### src/rtl/symbol_lock_ctrl.sv
// Symbol-lock sequencer for the 8b/10b receive path: acquires lock on K28.5 COMs,
// tracks clustered errors while locked, and forwards decoded symbols only while locked.
module symbol_lock_ctrl #(
    parameter int ACQ_COM_CNT = 4,
    parameter int ERR_LIMIT   = 4,
    parameter int GOOD_RUN    = 16
) (
    input  logic        clk,
    input  logic        rst,
    input  logic        sym_valid,
    input  logic        dec_k,
    input  logic [7:0]  dec_data,
    input  logic        dec_err,
    input  logic        force_relock,
    output logic        sym_lock,
    output logic        lock_lost,
    output logic        rx_valid,
    output logic        rx_k,
    output logic [7:0]  rx_data,
    output logic        rx_err,
    output logic [1:0]  lock_state,
    output logic [15:0] err_total
);

    localparam int COM_W  = $clog2(ACQ_COM_CNT + 1);
    localparam int ERR_W  = $clog2(ERR_LIMIT + 1);
    localparam int GOOD_W = $clog2(GOOD_RUN + 1);

    localparam logic [COM_W-1:0]  COM_TARGET  = COM_W'(ACQ_COM_CNT);
    localparam logic [ERR_W-1:0]  ERR_TARGET  = ERR_W'(ERR_LIMIT);
    localparam logic [GOOD_W-1:0] GOOD_TARGET = GOOD_W'(GOOD_RUN);

    typedef enum logic [1:0] {
        ST_LOS    = 2'b00,
        ST_ACQ    = 2'b01,
        ST_LOCKED = 2'b10,
        ST_ERRCHK = 2'b11
    } state_t;

    state_t             state_q, state_d;
    logic [COM_W-1:0]   com_cnt_q, com_cnt_d;
    logic [ERR_W-1:0]   err_cnt_q, err_cnt_d;
    logic [GOOD_W-1:0]  good_cnt_q, good_cnt_d;
    logic               sym_lock_q, sym_lock_d;
    logic               lock_lost_q, lock_lost_d;
    logic               rx_valid_q, rx_valid_d;
    logic               rx_k_q, rx_k_d;
    logic [7:0]         rx_data_q, rx_data_d;
    logic               rx_err_q, rx_err_d;
    logic [15:0]        err_total_q, err_total_d;

    logic is_com;
    logic locked_now;

    assign is_com     = dec_k && (dec_data == 8'hBC) && !dec_err;
    assign locked_now = (state_q == ST_LOCKED) || (state_q == ST_ERRCHK);

    always_comb begin
        state_d     = state_q;
        com_cnt_d   = com_cnt_q;
        err_cnt_d   = err_cnt_q;
        good_cnt_d  = good_cnt_q;
        lock_lost_d = 1'b0;
        err_total_d = err_total_q;
        rx_valid_d  = sym_valid && locked_now;
        rx_k_d      = rx_k_q;
        rx_data_d   = rx_data_q;
        rx_err_d    = rx_err_q;

        if (sym_valid) begin
            rx_k_d    = dec_k;
            rx_data_d = dec_data;
            rx_err_d  = dec_err;
        end

        if (sym_valid && dec_err && locked_now && (err_total_q != 16'hFFFF)) begin
            err_total_d = err_total_q + 16'd1;
        end

        // A relock request wins over whatever the accepted symbol would have done.
        if (force_relock) begin
            state_d    = ST_LOS;
            com_cnt_d  = '0;
            err_cnt_d  = '0;
            good_cnt_d = '0;
        end else if (sym_valid) begin
            case (state_q)
                ST_LOS: begin
                    if (is_com) begin
                        state_d   = ST_ACQ;
                        com_cnt_d = COM_W'(1);
                    end
                end
                ST_ACQ: begin
                    if (dec_err) begin
                        state_d   = ST_LOS;
                        com_cnt_d = '0;
                    end else if (is_com) begin
                        if (com_cnt_q + COM_W'(1) == COM_TARGET) begin
                            state_d   = ST_LOCKED;
                            com_cnt_d = '0;
                        end else begin
                            com_cnt_d = com_cnt_q + COM_W'(1);
                        end
                    end
                end
                ST_LOCKED: begin
                    if (dec_err) begin
                        state_d    = ST_ERRCHK;
                        err_cnt_d  = ERR_W'(1);
                        good_cnt_d = '0;
                    end
                end
                ST_ERRCHK: begin
                    if (dec_err) begin
                        good_cnt_d = '0;
                        if (err_cnt_q + ERR_W'(1) == ERR_TARGET) begin
                            state_d     = ST_LOS;
                            err_cnt_d   = '0;
                            com_cnt_d   = '0;
                            lock_lost_d = 1'b1;
                        end else begin
                            err_cnt_d = err_cnt_q + ERR_W'(1);
                        end
                    end else if (good_cnt_q + GOOD_W'(1) == GOOD_TARGET) begin
                        // A full good run retires one outstanding error.
                        good_cnt_d = '0;
                        err_cnt_d  = err_cnt_q - ERR_W'(1);
                        if (err_cnt_q == ERR_W'(1)) begin
                            state_d = ST_LOCKED;
                        end
                    end else begin
                        good_cnt_d = good_cnt_q + GOOD_W'(1);
                    end
                end
                default: state_d = ST_LOS;
            endcase
        end

        sym_lock_d = (state_d == ST_LOCKED) || (state_d == ST_ERRCHK);
    end

    always_ff @(posedge clk or posedge rst) begin
        if (rst) begin
            state_q     <= ST_LOS;
            com_cnt_q   <= '0;
            err_cnt_q   <= '0;
            good_cnt_q  <= '0;
            sym_lock_q  <= 1'b0;
            lock_lost_q <= 1'b0;
            rx_valid_q  <= 1'b0;
            rx_k_q      <= 1'b0;
            rx_data_q   <= 8'h00;
            rx_err_q    <= 1'b0;
            err_total_q <= 16'h0000;
        end else begin
            state_q     <= state_d;
            com_cnt_q   <= com_cnt_d;
            err_cnt_q   <= err_cnt_d;
            good_cnt_q  <= good_cnt_d;
            sym_lock_q  <= sym_lock_d;
            lock_lost_q <= lock_lost_d;
            rx_valid_q  <= rx_valid_d;
            rx_k_q      <= rx_k_d;
            rx_data_q   <= rx_data_d;
            rx_err_q    <= rx_err_d;
            err_total_q <= err_total_d;
        end
    end

    assign sym_lock   = sym_lock_q;
    assign lock_lost  = lock_lost_q;
    assign rx_valid   = rx_valid_q;
    assign rx_k       = rx_k_q;
    assign rx_data    = rx_data_q;
    assign rx_err     = rx_err_q;
    assign lock_state = state_q;
    assign err_total  = err_total_q;

endmodule

### config.mk
export PLATFORM = asap7
export DESIGN_NAME = symbol_lock_ctrl
export DESIGN_NICKNAME = d
export VERILOG_FILES = /design/src/rtl/symbol_lock_ctrl.sv
export SDC_FILE = /design/constraint.sdc
export NUM_CORES = 1
export LEC_CHECK = 0
export BUFFER_PORTS_ARGS = -buffer_cell BUFx2_ASAP7_75t_R
export CAP_MARGIN = 30
export CORE_MARGIN = 1
export CORE_UTILIZATION = 43
export CORNER = TC
export CTS_CLUSTER_SIZE = 25
export DETAILED_ROUTE_END_ITERATION = 7
export GPL_TIMING_DRIVEN = 0
export HOLD_SLACK_MARGIN = 6.0
export PLACE_DENSITY_LB_ADDON = 0.2
export SLEW_MARGIN = 20
export SYNTH_ARGS = -nofsm -noshare
export SYNTH_HDL_FRONTEND = slang
export SYNTH_SLANG_ARGS = --single-unit
### constraint.sdc
# times in ps, capacitances in fF
create_clock -name clk -period 380 [get_ports clk]
set_clock_uncertainty 20 [all_clocks]
set_input_delay 38 -clock clk [delete_from_list [all_inputs] [get_ports clk]]
set_output_delay 38 -clock clk [all_outputs]
set_load 1 [all_outputs]
==> impl_summary.txt <==
----------------------------------------------------
[Finish]
  Final design instance area without fill ... approximately 43 µm²
  Synthesis-to-finish area growth ... 28.17%
  Area taken by flip-flops and latches ... ~16 µm²
  Filler Cells Inserted ... 407
  Combined area of the multi-input logic cells ... 14.30 µm²
  Number of diodes added for antenna fixing ... 0
  Nets ... roughly 360
  Final std cells w/o fill ... 413
  Post-layout util ... 56.35%
  Fraction of layout cells with a size suffix above 1 ... 37.25%

[Logic synthesis]
  Synth warn ... 1
  Library cells used by synthesis ... 35
  Leading register cell type out of synthesis ... DFFASRHQNx1_ASAP7_75t_R
  Largest area contributor in the netlist ... DFFASRHQNx1_ASAP7_75t_R
  Post-Synthesis Mean Instance Area ... 0.1420 µm²
  Most instantiated library cell after synthesis ... INVx1_ASAP7_75t_R
  Fraction of synthesis flops using an asynchronous set or reset pin ... 100.0%
  Cell types with the highest counts after synthesis ... INVx1_ASAP7_75t_R, DFFASRHQNx1_ASAP7_75t_R, NAND2x1_ASAP7_75t_R, OA21x2_ASAP7_75t_R, OR3x1_ASAP7_75t_R
  Post-synthesis sequential area ratio ... 46.77%
  Share of the synthesized area in the top cell type ... 46.77%
  Syn Inst Count ... 234
  FF+latch count, synth ... 41
  Cell types occupying the most area after synthesis ... DFFASRHQNx1_ASAP7_75t_R, INVx1_ASAP7_75t_R, OA21x2_ASAP7_75t_R, NAND2x1_ASAP7_75t_R, OAI21x1_ASAP7_75t_R
  Post-synthesis cell area ... 33.23 µm²

[Routing]
  Vias per inst ... 5.760
  Iteration-0 DRC count of the detailed router ... 42
  M3 wirelength from detailed routing ... 284 µm
  Detail Route Antenna Nets ... 0
  Drt total wl ... roughly 580 µm
  Sum of routed wire segments on M2 ... 222 µm
  M4 Routed Length ... 45 µm
  Vias ... 2379
  Average wire per standard cell ... 1.402 µm
  Drt first pass iters ... 3
  Drc violations ... 0

[STA]
  Endpoints failing hold ... 0
  Finish-stage setup viols ... 0
  Max Transition Viols Final ... 0
  Clock period minus final worst setup slack ... roughly 310 ps
  Share of the cycle needed by the critical path after routing ... 81.66%
  Crit path setup slack, layout ... 69.70 ps
  Transition time at the pin with the least slew margin ... 105.6 ps
  Post-route setup TNS ... 0 ps
  Max_slew headroom ... 66.99%
  RSZ-0062 raised after global routing ... false
  Peak clock frequency supported by timing ... 3223 MHz

[Global route]
  Overflow left after global routing ... 0
  Wire length of the first global-routing pass ... 984 µm
  Number of global-route vias before repair ... 2245
  Pin count of the biggest net entering global routing ... 25
  Global routing usage summed across all routing layers ... 6.569%

[Power]
  Leakage component of the power ... 29.99 nW
  Internal power consumption ... 143.4 µW
  Share of power burned in the clock network ... 30.2%
  Sw Share ... 31.43%
  Power density normalized to cell area ... 4912 nW/µm²
  Seq pwr share ... between 40% and 50%
  Maximum resistive drop on vdd ... 1409 µV
  Part of the power in combinational logic ... between 20% and 30%
  Net switching component of the power ... about 66 µW

[Floorplanning]
  Floorplan die area ... 116.4 µm²
  Effective utilization at floorplan ... 43.96%
  Number of placement rows ... 32
  Horizontal die dimension ... 10.79 µm
  Die height ... 10.79 µm
  Number of primary I/O pins ... 45
  Core footprint ... between 70 and 80 µm²

[Worst setup path]
  Maximum fanout along the worst path ... 9
  Worst path arrival time ... 325 ps
  Required @ worst endpoint ... around 390 ps
  CP endpoint kind ... flop
  Worst Setup Path Type ... reg2reg
  Crit path launch type ... flop

[Clock network]
  Clock-pin slew of the registers on the worst-case setup and hold paths ... around 35 ps
  Number of sinks handled by clock tree synthesis ... between 40 and 50
  TritonCTS clock tree ... done
  H-Tree Level Count ... 2
  Number of CTS-inserted buffers ... 5
  Buffers from clock root to sink, at most ... 2
  Source-to-sink clock delay at the later pin of the worst-skew pair ... 53 ps
  Root Buffer Master ... BUFx2_ASAP7_75t_R
  Number of setup buffers added after CTS ... 0

[Placed design]
  Gpl congestion ... 0.5096
  Half-perimeter wire length after placement ... around 440 µm
  Place WS ... 73.40 ps
  DP Area ... 40.08 µm²
  Number of buffers inserted by port buffering ... between 40 and 50
  Cell Count Post-Placement ... 380

[Outcome]
  Outcome ... finished, final reports clean

[Hold path]
  Worst hold path type ... in2reg

[Run]
  Max capacitance violation total ... 0

----------------------------------------------------
## per-stage QoR
step	hold slack [ps]	total power, mW
final	10.21	0.2092
after global routing	7.132	0.2176
after CTS	7.129	0.2106
after detailed placement	37.45	0.1449
after global placement	37.10	0.1441
after floorplan	28.49	0.1337
## kinds of logic (layout without fill, tap and decap cells)
family	Yosys count	count (layout)	share of synthesized area [%]
and+or+nand+nor	73	73	20.89
buffers and inverters	59	134	10.05
AOI/OAI and AO/OA	48	48	16.10
DFF	41	41	46.77
xor gates and xnor gates	12	12	6.055
other	1	41	0.1316
## placed cells by master (no fill, tap or decap), drive strengths merged, types with 2 or more instances in the layout
cell	instances
OA21	15
AO32	3
OA22	2
OR3	12
AND3	7
OAI21	10
AO21	8
OR4	9
NOR2	7
AND4	5
AND5	3
DFFASRHQN	41
INV	46
XNOR2	10
NAND2	15
TIEHI	41
OR2	3
OA211	3
BUF	88
XOR2	2
AND2	8
AOI21	4
NOR3	3
## cell type report
class / instances / area share (%)
Clock buffer: 7 / 1.438
Sequential cell: 41 / 36.49
Multi-Input combinational cell: 133 / 33.58
Inverter: 46 / 4.998
Buffer: 13 / 2.876
Timing Repair Buffer: 68 / 12.02
Tie cell: 41 / 4.211
Tap cell: 64 / 4.382
## layer usage
metal	part of all wire, %	vias to the layer above	GRT usage (%)
M7	0	-	0
M3	49	120	12.84
M4	7.8	32	2.032
M1	-	948	-
M5	4.7	0	2.889
M2	38	1279	14.53
M6	0	0	0
## sequential cells by signal (all words and copies together) (netlist names)
name and count:
com_cnt_q 3, rx_err 1, lock_state 2, rx_data 8
err_total 16, rx_k 1, err_cnt_q 3, rx_valid 1
lock_lost 1, good_cnt_q 5
## power by group through the flow
stage	Sequential, mW	Clock, mW	Combinational, mW
after global placement	0.105	0	0.0395
after detailed placement	0.105	0	0.0404
after global routing	0.102	0.0686	0.0474
after floorplan	0.104	0	0.0297
after CTS	0.101	0.0648	0.0445
final	0.101	0.0632	0.0447
## what timing repair did
| item | 4_1_cts | 5_1_grt |
|---|---|---|
| hold endpoints to repair | 43 | 2 |
| hold buffers | 24 | 2 |
| resized for setup | 0 | 0 |
## worst max-delay path: stages (launching register included)
cell and delay [ps]:
DFFASRHQNx1_ASAP7_75t_R 82, OR4x1_ASAP7_75t_R 42, BUFx2_ASAP7_75t_R 31, NOR3x1_ASAP7_75t_R 19, AO21x1_ASAP7_75t_R 22, BUFx3_ASAP7_75t_R 25, OR3x1_ASAP7_75t_R 26, XNOR2x1_ASAP7_75t_R 23
## worst paths after layout
| kind | start | end | slack (ps) | cells past startpoint |
|---|---|---|---|---|
| max in group asynchronous | rst | rx_data[5] | 240 | 5 |
| worst max-delay path | err_total[0] | err_total[10] | 70 | 7 |
| worst min register to register | com_cnt_q[2] | com_cnt_q[2] | 36 | 1 |
| worst min-delay path | dec_data[6] | rx_data[6] | 10 | 5 |
| min in group asynchronous | rst | err_total[10] | 16 | 4 |
| worst max register to register | err_total[0] | err_total[10] | 70 | 7 |
Note: power is estimated with default switching activity, not from simulation.
